<file path="src/rtl/aes_pkg.sv">
// Shared AES definitions: byte type, legal block widths and
// ShiftRows index helpers used by the permutation network.
package aes_pkg;

  typedef logic [7:0] aes_byte_t;

  localparam int NB_4 = 4;
  localparam int NB_6 = 6;
  localparam int NB_8 = 8;

  function automatic bit nb_legal(input int nb);
    return (nb == NB_4) || (nb == NB_6) || (nb == NB_8);
  endfunction

  // 256-bit blocks move rows 2 and 3 one column further
  function automatic int row_shift(input int nb, input int r);
    if (nb == NB_8 && r >= 2)
      return r + 1;
    return r;
  endfunction

  function automatic int byte_idx(input int c, input int r);
    return 4 * c + r;
  endfunction

endpackage

</file>
<file path="src/rtl/shift_rows_stage_if.sv">
// Handshake bundle for shift_rows_stage: upstream state/tag channel
// and downstream permuted-state channel.
interface shift_rows_stage_if #(
  parameter int NB    = 4,
  parameter int TAG_W = 4
);
  logic              in_valid;
  logic              in_ready;
  logic [32*NB-1:0]  in_state;
  logic              in_inv;
  logic [TAG_W-1:0]  in_tag;
  logic              out_valid;
  logic              out_ready;
  logic [32*NB-1:0]  out_state;
  logic [TAG_W-1:0]  out_tag;

  modport master (
    output in_valid, in_state, in_inv, in_tag, out_ready,
    input  in_ready, out_valid, out_state, out_tag
  );

  modport slave (
    input  in_valid, in_state, in_inv, in_tag, out_ready,
    output in_ready, out_valid, out_state, out_tag
  );
endinterface

</file>
<file path="src/rtl/shift_rows_perm.sv">
// Combinational ShiftRows / InvShiftRows byte permutation.
// Inverse network only built with SHIFT_ROWS_STAGE_INV_EN.
module shift_rows_perm
  import aes_pkg::*;
#(
  parameter int NB = 4
) (
  input  logic [32*NB-1:0] state_i,
  input  logic             inv_i,
  output logic [32*NB-1:0] state_o
);
  localparam int IW = $clog2(NB) + 1;

  logic [32*NB-1:0] fwd;
`ifdef SHIFT_ROWS_STAGE_INV_EN
  logic [32*NB-1:0] bwd;
`endif

  for (genvar c = 0; c < NB; c++) begin : g_col
    for (genvar r = 0; r < 4; r++) begin : g_row
      localparam int S = row_shift(NB, r);
      localparam logic [IW-1:0] FC = IW'((c + S) % NB);
      assign fwd[8*byte_idx(c, r) +: 8] =
        state_i[8*byte_idx(int'(FC), r) +: 8];
`ifdef SHIFT_ROWS_STAGE_INV_EN
      localparam logic [IW-1:0] IC = IW'((c - S + NB) % NB);
      assign bwd[8*byte_idx(c, r) +: 8] =
        state_i[8*byte_idx(int'(IC), r) +: 8];
`endif
    end
  end

`ifdef SHIFT_ROWS_STAGE_INV_EN
  assign state_o = inv_i ? bwd : fwd;
`else
  logic unused_inv;
  assign unused_inv = inv_i;
  assign state_o    = fwd;
`endif

endmodule

</file>
<file path="src/rtl/shift_rows_stage.sv">
// Registered ShiftRows pipeline stage with valid/ready handshake.
// Inverse direction available when SHIFT_ROWS_STAGE_INV_EN is defined.
module shift_rows_stage
  import aes_pkg::*;
#(
  parameter int NB    = 4,
  parameter int TAG_W = 4
) (
  input  logic              clk,
  input  logic              rst,
  shift_rows_stage_if.slave bus
);
  if (!nb_legal(NB)) begin : g_bad_nb
    $error("shift_rows_stage: NB must be 4, 6 or 8");
  end

  logic [32*NB-1:0] perm;
  logic             accept;
  logic             valid_q, valid_d;
  logic [32*NB-1:0] state_q, state_d;
  logic [TAG_W-1:0] tag_q, tag_d;

  shift_rows_perm #(
    .NB (NB)
  ) u_perm (
    .state_i (bus.in_state),
    .inv_i   (bus.in_inv),
    .state_o (perm)
  );

  assign bus.in_ready  = !valid_q || bus.out_ready;
  assign accept        = bus.in_valid && bus.in_ready;
  assign bus.out_valid = valid_q;
  assign bus.out_state = state_q;
  assign bus.out_tag   = tag_q;

  always_comb begin
    valid_d = valid_q;
    state_d = state_q;
    tag_d   = tag_q;
    if (accept) begin
      valid_d = 1'b1;
      state_d = perm;
      tag_d   = bus.in_tag;
    end else if (bus.out_ready) begin
      valid_d = 1'b0;
    end
  end

  always_ff @(posedge clk) begin
    if (rst) begin
      valid_q <= 1'b0;
      state_q <= '0;
      tag_q   <= '0;
    end else begin
      valid_q <= valid_d;
      state_q <= state_d;
      tag_q   <= tag_d;
    end
  end

endmodule

</file>
<file path="src/flat_wrapper.sv">
// flat-port wrapper written by rule: the top's interface ports become plain ports
module shift_rows_stage_flat import aes_pkg::*;
#(
  parameter int NB    = 4,
  parameter int TAG_W = 4
)
  (clk, rst, bus_in_valid, bus_in_state, bus_in_inv, bus_in_tag, bus_out_ready, bus_in_ready, bus_out_valid, bus_out_state, bus_out_tag);
  shift_rows_stage_if #(.NB(NB), .TAG_W(TAG_W)) bus_i ();
  input  logic clk;
  input  logic rst;
  input wire logic [$bits(bus_i.in_valid)-1:0] bus_in_valid;
  input wire logic [$bits(bus_i.in_state)-1:0] bus_in_state;
  input wire logic [$bits(bus_i.in_inv)-1:0] bus_in_inv;
  input wire logic [$bits(bus_i.in_tag)-1:0] bus_in_tag;
  input wire logic [$bits(bus_i.out_ready)-1:0] bus_out_ready;
  output wire logic [$bits(bus_i.in_ready)-1:0] bus_in_ready;
  output wire logic [$bits(bus_i.out_valid)-1:0] bus_out_valid;
  output wire logic [$bits(bus_i.out_state)-1:0] bus_out_state;
  output wire logic [$bits(bus_i.out_tag)-1:0] bus_out_tag;
  assign bus_i.in_valid = bus_in_valid;
  assign bus_i.in_state = bus_in_state;
  assign bus_i.in_inv = bus_in_inv;
  assign bus_i.in_tag = bus_in_tag;
  assign bus_i.out_ready = bus_out_ready;
  assign bus_in_ready = bus_i.in_ready;
  assign bus_out_valid = bus_i.out_valid;
  assign bus_out_state = bus_i.out_state;
  assign bus_out_tag = bus_i.out_tag;
  shift_rows_stage #(.NB(NB), .TAG_W(TAG_W)) u_core (.clk(clk), .rst(rst), .bus(bus_i));
endmodule
</file>
<file path="config.mk">
export PLATFORM = ihp-sg13g2
export DESIGN_NAME = shift_rows_stage_flat
export DESIGN_NICKNAME = d
export VERILOG_FILES = /design/src/rtl/aes_pkg.sv /design/src/rtl/shift_rows_stage_if.sv /design/src/rtl/shift_rows_perm.sv /design/src/rtl/shift_rows_stage.sv /design/src/flat_wrapper.sv
export SDC_FILE = /design/constraint.sdc
export NUM_CORES = 1
export LEC_CHECK = 0
export ABC_AREA = 1
export ABC_CLOCK_PERIOD_IN_PS = 1100
export BUFFER_PORTS_ARGS = -buffer_cell sg13g2_buf_2
export CORE_ASPECT_RATIO = 1.75
export CORE_UTILIZATION = 45
export CTS_CLUSTER_DIAMETER = 50
export DETAILED_ROUTE_END_ITERATION = 12
export PLACE_DENSITY = 0.74
export SKIP_CTS_REPAIR_TIMING = 1
export SYNTH_ARGS = -nofsm -noshare
export SYNTH_HDL_FRONTEND = slang
export SYNTH_SLANG_ARGS = --single-unit
</file>
<file path="constraint.sdc">
create_clock -name clk -period 1.1 [get_ports clk]
set_clock_uncertainty 0.15 [all_clocks]
set_input_delay 0.22 -clock clk [delete_from_list [all_inputs] [get_ports clk]]
set_output_delay 0.22 -clock clk [all_outputs]
set_load 0.02 [all_outputs]
</file>
==> summary.txt, run 1 <==
Synth
  – Syn_area_per_cell: 15.2 µm²
  – Top area cells in the synthesized netlist: dfrbpq_1 (50%), nand3_1 (9.2%), nor2b_1 (9.2%)
  – Register area share after synthesis: about half
  – Commonest cells in the netlist: dfrbpq_1 (133), inv_1 (133), nand2_1 (132), nand3_1 (132), nor2b_1 (132)
  – Post-synth top flop: dfrbpq_1
  – Cell area after synthesis: ~13000 µm²
  – Yosys cell types: 16
  – Synth warn: 1
  – Synth top area share: roughly half
  – FF+latch count, synth: 133
  – Syn Inst Count: about 860
  – Synth area leader: dfrbpq_1

Final layout
  – Utilization after layout: between 70% and 80%
  – Ratio of cells with drive above 1 in the final layout: between 30% and 40%
  – Multi-input gate area: between 4000 and 5000 µm²
  – Fillers: ~1100
  – Number of nets in the layout: approximately 1600
  – Syn-to-layout area delta: 63.8%
  – Diode count: 0
  – Reg area: ~6600 µm²

Worst setup path
  – CP Class: reg2out
  – Startpoint class of the critical path: register
  – Worst path arrival time: a little under 0.9 ns
  – Worst Path Max Fanout: 8
  – Crit path required time: roughly 0.73 ns
  – Setup crit end kind: primary output

Clocking
  – Htree depth: 5
  – Clock Tree Buf Depth: 3
  – Worst-skew pair later-pin latency: 0.36 ns
  – CTS root buf: buf_8
  – Reg clk slew, reported paths: 0.03 ns
  – Total CTS buffers: between 40 and 50
  – Sink Count: ~130
  – TritonCTS clock tree: done

STA
  – Fin Hold WS: -0.0219 ns
  – Least-Margin Pin Slew: around 0.19 ns
  – Max_slew headroom: 92.6%
  – Slew Viols, Final: 0
  – Setup TNS: -6.34 ns
  – RSZ-0062 raised after global routing: yes
  – Max-fanout violation count: 1
  – Hold Vio Cnt, Final: 5
  – Period minus WS final: roughly 1.2 ns
  – Max frequency: 0.802 GHz
  – Finish-stage setup viols: 106
  – Tcrit/Tclk final: 113%
  – Final worst setup slack: -0.147 ns

Floorplan
  – Die width: around 160 µm
  – Cell Rows: between 50 and 60
  – Initial Util: 45.8%
  – Core Box Area: 28600 µm²
  – Die area: approximately 43000 µm²
  – Die height: 261 µm
  – Top Ports: 271
  – Tapcells: 0

Global route
  – Grt ovf: 0
  – Largest net degree at the start of global routing: 17
  – Tot GR Track Use: under 10%
  – Antenna violations before repair: 0
  – Global-route wire length before repair: approximately 46 mm
  – Vias in the first global route: ~6700

Outcome
  – Outcome: finished with violations
  – Failing checks: negative hold slack, max-fanout violations, negative setup slack

Drt
  – 1st-pass router iterations: 5
  – Drt initial violations: between 400 and 500
  – Via density: between 5 and 6
  – Vias: about 7700
  – Wire length on Metal4: about 1.7 mm
  – Detailed-route DRC error count: 0
  – Routed Antenna Nets: 0
  – WL Metal2: between 15 and 20 mm
  – Routed wire length: about 38 mm
  – Routed len/inst: around 26 µm
  – WL Metal3: between 15 and 20 mm

Job
  – Number of max-cap violations: 0

Placement
  – Placer Congestion: just under 0.6
  – Dpl hpwl: approximately 24 mm
  – IO Port Bufs: between 200 and 300
  – Place WS: -0.112 ns

Power
  – Total power: roughly 16 mW
  – Max VDD drop: 16.6 mV
  – PwrDens: roughly 730 nW/µm²
  – P_leak: 701 nW

Worst hold path
  – Hold WC Path Type: in2reg
worst paths after layout:
kind,end,from,slack (ns),depth (start not counted)
hold reg to reg,u_core.bus.out_state[53],u_core.bus.out_state[53],0.20,2
setup reg to reg,u_core.bus.out_state[78],u_core.bus.out_valid,-0.14,8
setup / recovery,bus_in_ready,u_core.bus.out_valid,-0.15,4
hold / removal,u_core.bus.out_state[117],bus_in_state[53],-0.02,5
worst max-delay path, cell delays in order, from the launching register on:
cell      delay, ns
dfrbpq_2       0.19
nand2_2        0.08
buf_8          0.10
buf_16         0.08
buf_16         0.07
cells by family after synthesis:
group,after synthesis,share of synthesized area [%]
AO/OA/AOI/OAI,1,0.0694
buffers and inverters,193,12.2
flip-flops,133,49.8
other,1,0.0555
AND/OR/NAND/NOR,530,37.8
registers in the layout (all words and copies together), names as in the netlist:
signal	flops
u_core.bus.out_state	128
u_core.bus.out_tag	4
u_core.bus.out_valid	1
per-layer routing:
layer	vias to the layer above	track usage (%)	share of wire, %
Metal1	3818	-	-
Metal2	3551	22.0	52
Metal3	287	16.2	43
Metal4	9	0.0310	4.5
Metal5	-	0	0.14
cells in the final DEF (no fill, tap or decap):
| master | instances |
|---|---|
| buf_2 | 254 |
| buf_16 | 20 |
| nor2b_1 | 132 |
| nand2b_2 | 69 |
| buf_4 | 16 |
| dfrbpq_1 | 99 |
| nand3_1 | 132 |
| buf_1 | 46 |
| buf_8 | 103 |
| dlygate4sd3_1 | 120 |
| nand2_1 | 132 |
| nand2_2 | 2 |
| inv_2 | 1 |
| tiehi | 133 |
| dfrbpq_2 | 34 |
| nand2b_1 | 63 |
| inv_1 | 138 |
| a21oi_1 | 1 |
metrics by stage:
| stage | hold slack, ns | std cells | cell area [µm²] |
|---|---|---|---|
| after floorplan | 0.123 | 990 | 14000 |
| after detailed placement | 0.187 | 1313 | 17100 |
| after CTS | -0.169 | 1367 | 18700 |
| after global routing | -0.00469 | 1495 | 21400 |
| final | -0.0219 | 1495 | 21400 |
| after global placement | 0.187 | 1313 | 17100 |
area by class of cell:
class                           count  area share, %
Inverter                          134           3.41
Clock buffer                       49           7.02
Sequential cell                   133           30.7
Multi-Input combinational cell    531           23.1
Tie cell                          133           4.51
Timing Repair Buffer              510           31.1
Clock inverter                      5          0.127
power breakdown:
group	switching [mW]	total, mW	internal, mW
Sequential	0.145	7.14	7.00
Combinational	1.03	2.42	1.39
Clock	1.83	6.15	4.32
Total	3.01	15.7	12.7
Power figures use the tool's default switching activity.
==> run 2: changes to the inputs <==
--- a/config.mk
+++ b/config.mk
@@ -5,14 +5,13 @@
 export SDC_FILE = /design/constraint.sdc
 export NUM_CORES = 1
 export LEC_CHECK = 0
-export ABC_AREA = 1
 export ABC_CLOCK_PERIOD_IN_PS = 1100
 export BUFFER_PORTS_ARGS = -buffer_cell sg13g2_buf_2
 export CORE_ASPECT_RATIO = 1.75
 export CORE_UTILIZATION = 45
 export CTS_CLUSTER_DIAMETER = 50
 export DETAILED_ROUTE_END_ITERATION = 12
-export PLACE_DENSITY = 0.74
+export PLACE_DENSITY = 0.75
 export SKIP_CTS_REPAIR_TIMING = 1
 export SYNTH_ARGS = -nofsm -noshare
 export SYNTH_HDL_FRONTEND = slang
==> run 2 against run 1 <==
  * Via count shrank 21%
  * Critical path type unchanged
  * The run ends with max-fanout violations, negative setup slack unresolved
  * Sequential power shrank 2%
  * Die area shrank 6.1%
  * Maximum frequency grew 8.5%
  * Combinational power shrank 17%
  * Critical endpoint unchanged
  * Clock-buffer cell count is the same
  * Worst setup slack gained 0.097 ns
==> summary.txt, run 2 <==
Drt
  – 1st-pass router iterations: 4 (-1)
  – WL Metal2: 18.3 mm (-8.1%)
  – Top routing layer in use: Metal5
  – Detailed-route DRC error count: 0 (unchanged)
  – WL Metal3: 14.1 mm (-15%)
  – Routed len/inst: 27.2 µm (+6.4%)
  – Drt initial violations: 279 (-31%)
  – Routed wire length: 33.1 mm (-13%)
  – Via density: 4.98 (-2.9%)
  – Routed Antenna Nets: 0 (unchanged)
  – Wire length on Metal4: 717 µm (-58%)
  – Vias: 6056 (-21%)

Final layout
  – Number of nets in the layout: 1351 (-17%)
  – Utilization after layout: 75.7% (+0.74 points)
  – Ratio of cells with drive above 1 in the final layout: 31.1% (-2.2 points)
  – Fillers: 971 (-11%)
  – Diode count: 0 (unchanged)
  – Commonest non-fill, non-tap cells in the layout: buf_2 (285), nor2b_1 (264), dlygate4sd3_1 (133), tiehi (133)
  – Max reg flops: 128 (unchanged)
  – Non-filler cells, final: 1217 (-19%)
  – Most common cell after layout, fill and taps aside: buf_2
  – Syn-to-layout area delta: 66.0%

Synth
  – Count leader, synth: nor2b_1
  – Commonest cells in the netlist: nor2b_1 (264), dfrbpq_1 (133), mux2_1 (132)
  – Register area share after synthesis: 53.7% (+3.9 points)
  – Cell area after synthesis: 12100 µm² (-7.3%)
  – Syn Inst Count: 579 (-33%)
  – Syn_area_per_cell: 20.9 µm² (+37%)
  – Synth warn: 1 (unchanged)
  – Synth area leader: dfrbpq_1
  – Synth top area share: 53.7% (+3.9 points)
  – Post-synth top flop: dfrbpq_1
  – FF+latch count, synth: 133 (unchanged)
  – Yosys cell types: 13 (-3)
  – Top area cells in the synthesized netlist: dfrbpq_1 (54%), mux2_1 (20%), nor2b_1 (20%)

Worst hold path
  – Hold path endpoint: u_core.bus.out_valid
  – Min-Delay Startpoint: bus_out_ready
  – Depth of the worst hold-timing path: 4 (-1)
  – Hold WC Path Type: in2reg

Outcome
  – Failing checks: max-fanout violations, negative setup slack
  – Outcome: finished with violations

Global route
  – Grt ovf: 0 (unchanged)
  – Tot GR Track Use: 9.00% (-0.46 points)
  – Largest net degree at the start of global routing: 17 (unchanged)
  – Antenna violations before repair: 0 (unchanged)
  – Global-route wire length before repair: 40.5 mm (-11%)
  – Vias in the first global route: 5529 (-17%)

Clocking
  – Htree depth: 5 (unchanged)
  – TritonCTS clock tree: done
  – Clock Tree Buf Depth: 3 (unchanged)
  – CTS root buf: buf_8
  – Worst-skew pair later-pin latency: 0.36 ns (about the same)
  – Reg clk slew, reported paths: 0.02 ns (about the same)
  – Sink Count: 133 (unchanged)
  – Total CTS buffers: 49 (unchanged)

STA
  – Max-fanout violation count: 1 (unchanged)
  – Hold Vio Cnt, Final: 0 (-5)
  – Finish-stage setup viols: 4 (-96%)
  – Slew Viols, Final: 0 (unchanged)
  – Max frequency: 0.870 GHz (+8.5%)
  – Period minus WS final: 1.15 ns (-0.0973 ns)
  – Least-Margin Pin Slew: 0.171 ns (-0.0155 ns)
  – Final worst setup slack: -0.0500 ns (+0.0973 ns)
  – Fin Hold WS: 0.0330 ns (+0.0549 ns)
  – Setup TNS: -0.0746 ns (+6.27 ns)
  – Max_slew headroom: 93.2% (+0.62 points)
  – Tcrit/Tclk final: 105% (-8.8 points)
  – RSZ-0062 raised after global routing: yes

Worst setup path
  – FF-to-FF setup slack: -0.02 ns (+0.12 ns)
  – Crit path required time: 0.73 ns (about the same)
  – Worst Path Max Fanout: 2 (-6)
  – R2R depth: 6 (-2)
  – Crit Reg-Reg Startpoint: u_core.bus.out_valid
  – CP Class: reg2out
  – Reg2reg end: u_core.bus.out_state[91]
  – Worst path arrival time: 0.78 ns (-0.10 ns)
  – Startpoint class of the critical path: register
  – Setup crit end kind: primary output

Floorplan
  – Die width: 159 µm (-2.9%)
  – Die height: 252 µm (-3.2%)
  – Initial Util: 45.6% (-0.14 points)
  – Top Ports: 271 (unchanged)
  – Cell Rows: 57 (-3.4%)
  – Die area: 40100 µm² (-6.1%)
  – Tapcells: 0 (unchanged)
  – Core Box Area: 26600 µm² (-7.0%)

Power
  – Gate power share: 13.2% (-2.2 points)
  – Clock share of power: 40.4% (+1.3 points)
  – Sw frac: 17.7% (-1.4 points)
  – Total power: 15.2 mW (-3.6%)
  – Seq pwr share: 46.3% (+0.9 points)
  – Max VDD drop: 37.8 mV (+130%)
  – Psw: 2.69 mW (-11%)
  – Int Power: 12.5 mW (-1.9%)
  – P_leak: 640 nW (-8.8%)
  – PwrDens: 753 nW/µm² (+2.7%)

Placement
  – Placed cell count: 1017 (-23%)
  – Dpl hpwl: 21.4 mm (-12%)
  – IO Port Bufs: 269 (unchanged)
  – Placer Congestion: 0.587 (about the same)

Job
  – Number of max-cap violations: 0 (unchanged)
==> run 2: changes by cell type after synthesis, sizes merged <==
| cell | before | now |
|---|---|---|
| and2 | 0 | 1 |
| buf | 59 | 45 |
| nand3 | 132 | 0 |
| nand2b | 132 | 1 |
| nor2b | 132 | 264 |
| nand2 | 134 | 0 |
| inv | 134 | 1 |
| mux2 | 0 | 132 |
==> run 2: per-layer routing <==
metal   GRT usage (%)  vias to the layer above
Metal5              0                        -
Metal3           14.9                      114
Metal4              0                        2
Metal2           21.9                     2803
Metal1              -                     3137
==> run 2: worst max-delay path: stages (launching register included) <==
cell and delay, ns:
dfrbpq_2 0.19, nand2b_2 0.06, buf_2 0.09, buf_8 0.08
==> run 2: cells by family after synthesis <==
| logic type | Yosys count | synth area share [%] |
|---|---|---|
| muxes | 132 | 19.8 |
| and+or+nand+nor | 266 | 19.9 |
| DFF | 133 | 53.7 |
| AOI/OAI and AO/OA | 1 | 0.0748 |
| other | 1 | 0.0599 |
| buffers and inverters | 46 | 6.42 |
==> run 2: worst max-delay path by stage <==
stage	depth (start not counted)	from	end	slack (ns)
global placement	6	bus_out_ready	u_core.bus.out_state[37]	-0.16
global route	3	u_core.bus.out_valid	bus_in_ready	-0.1
finish	3	u_core.bus.out_valid	bus_in_ready	-0.05
detailed placement	6	bus_out_ready	u_core.bus.out_state[2]	-0.18
floorplan	6	bus_out_ready	u_core.bus.out_state[100]	-0.01
CTS	3	u_core.bus.out_valid	bus_in_ready	-0.07
==> run 2: power by group through the flow <==
stage / clock, mW / sequential (mW) / combinational, mW
5_1_grt: 6.44 / 7.04 / 2.12
6_report: 6.12 / 7.02 / 2.01
3_3_place_gp: 0 / 7.05 / 1.54
3_5_place_dp: 0 / 7.06 / 1.56
4_1_cts: 6.19 / 7.01 / 1.57
2_1_floorplan: 0 / 7.21 / 0.808
==> run 2: layout make-up <==
type	instances	area, µm²	share of cell area (%)
inverter	1	5.44	0.0271
multi-input combinational	399	4820	24.0
clock inverter	5	27.2	0.135
sequential	133	6520	32.4
timing repair buffer	497	6280	31.2
tie	133	965	4.80
clock buffer	49	1500	7.48
==> run 2: stage by stage <==
step	instance area [µm²]	setup WS [ns]
global placement	16000	-0.156
detailed placement	16000	-0.184
CTS	17500	-0.0725
floorplan	13100	-0.0100
global route	20100	-0.0973
finish	20100	-0.0500
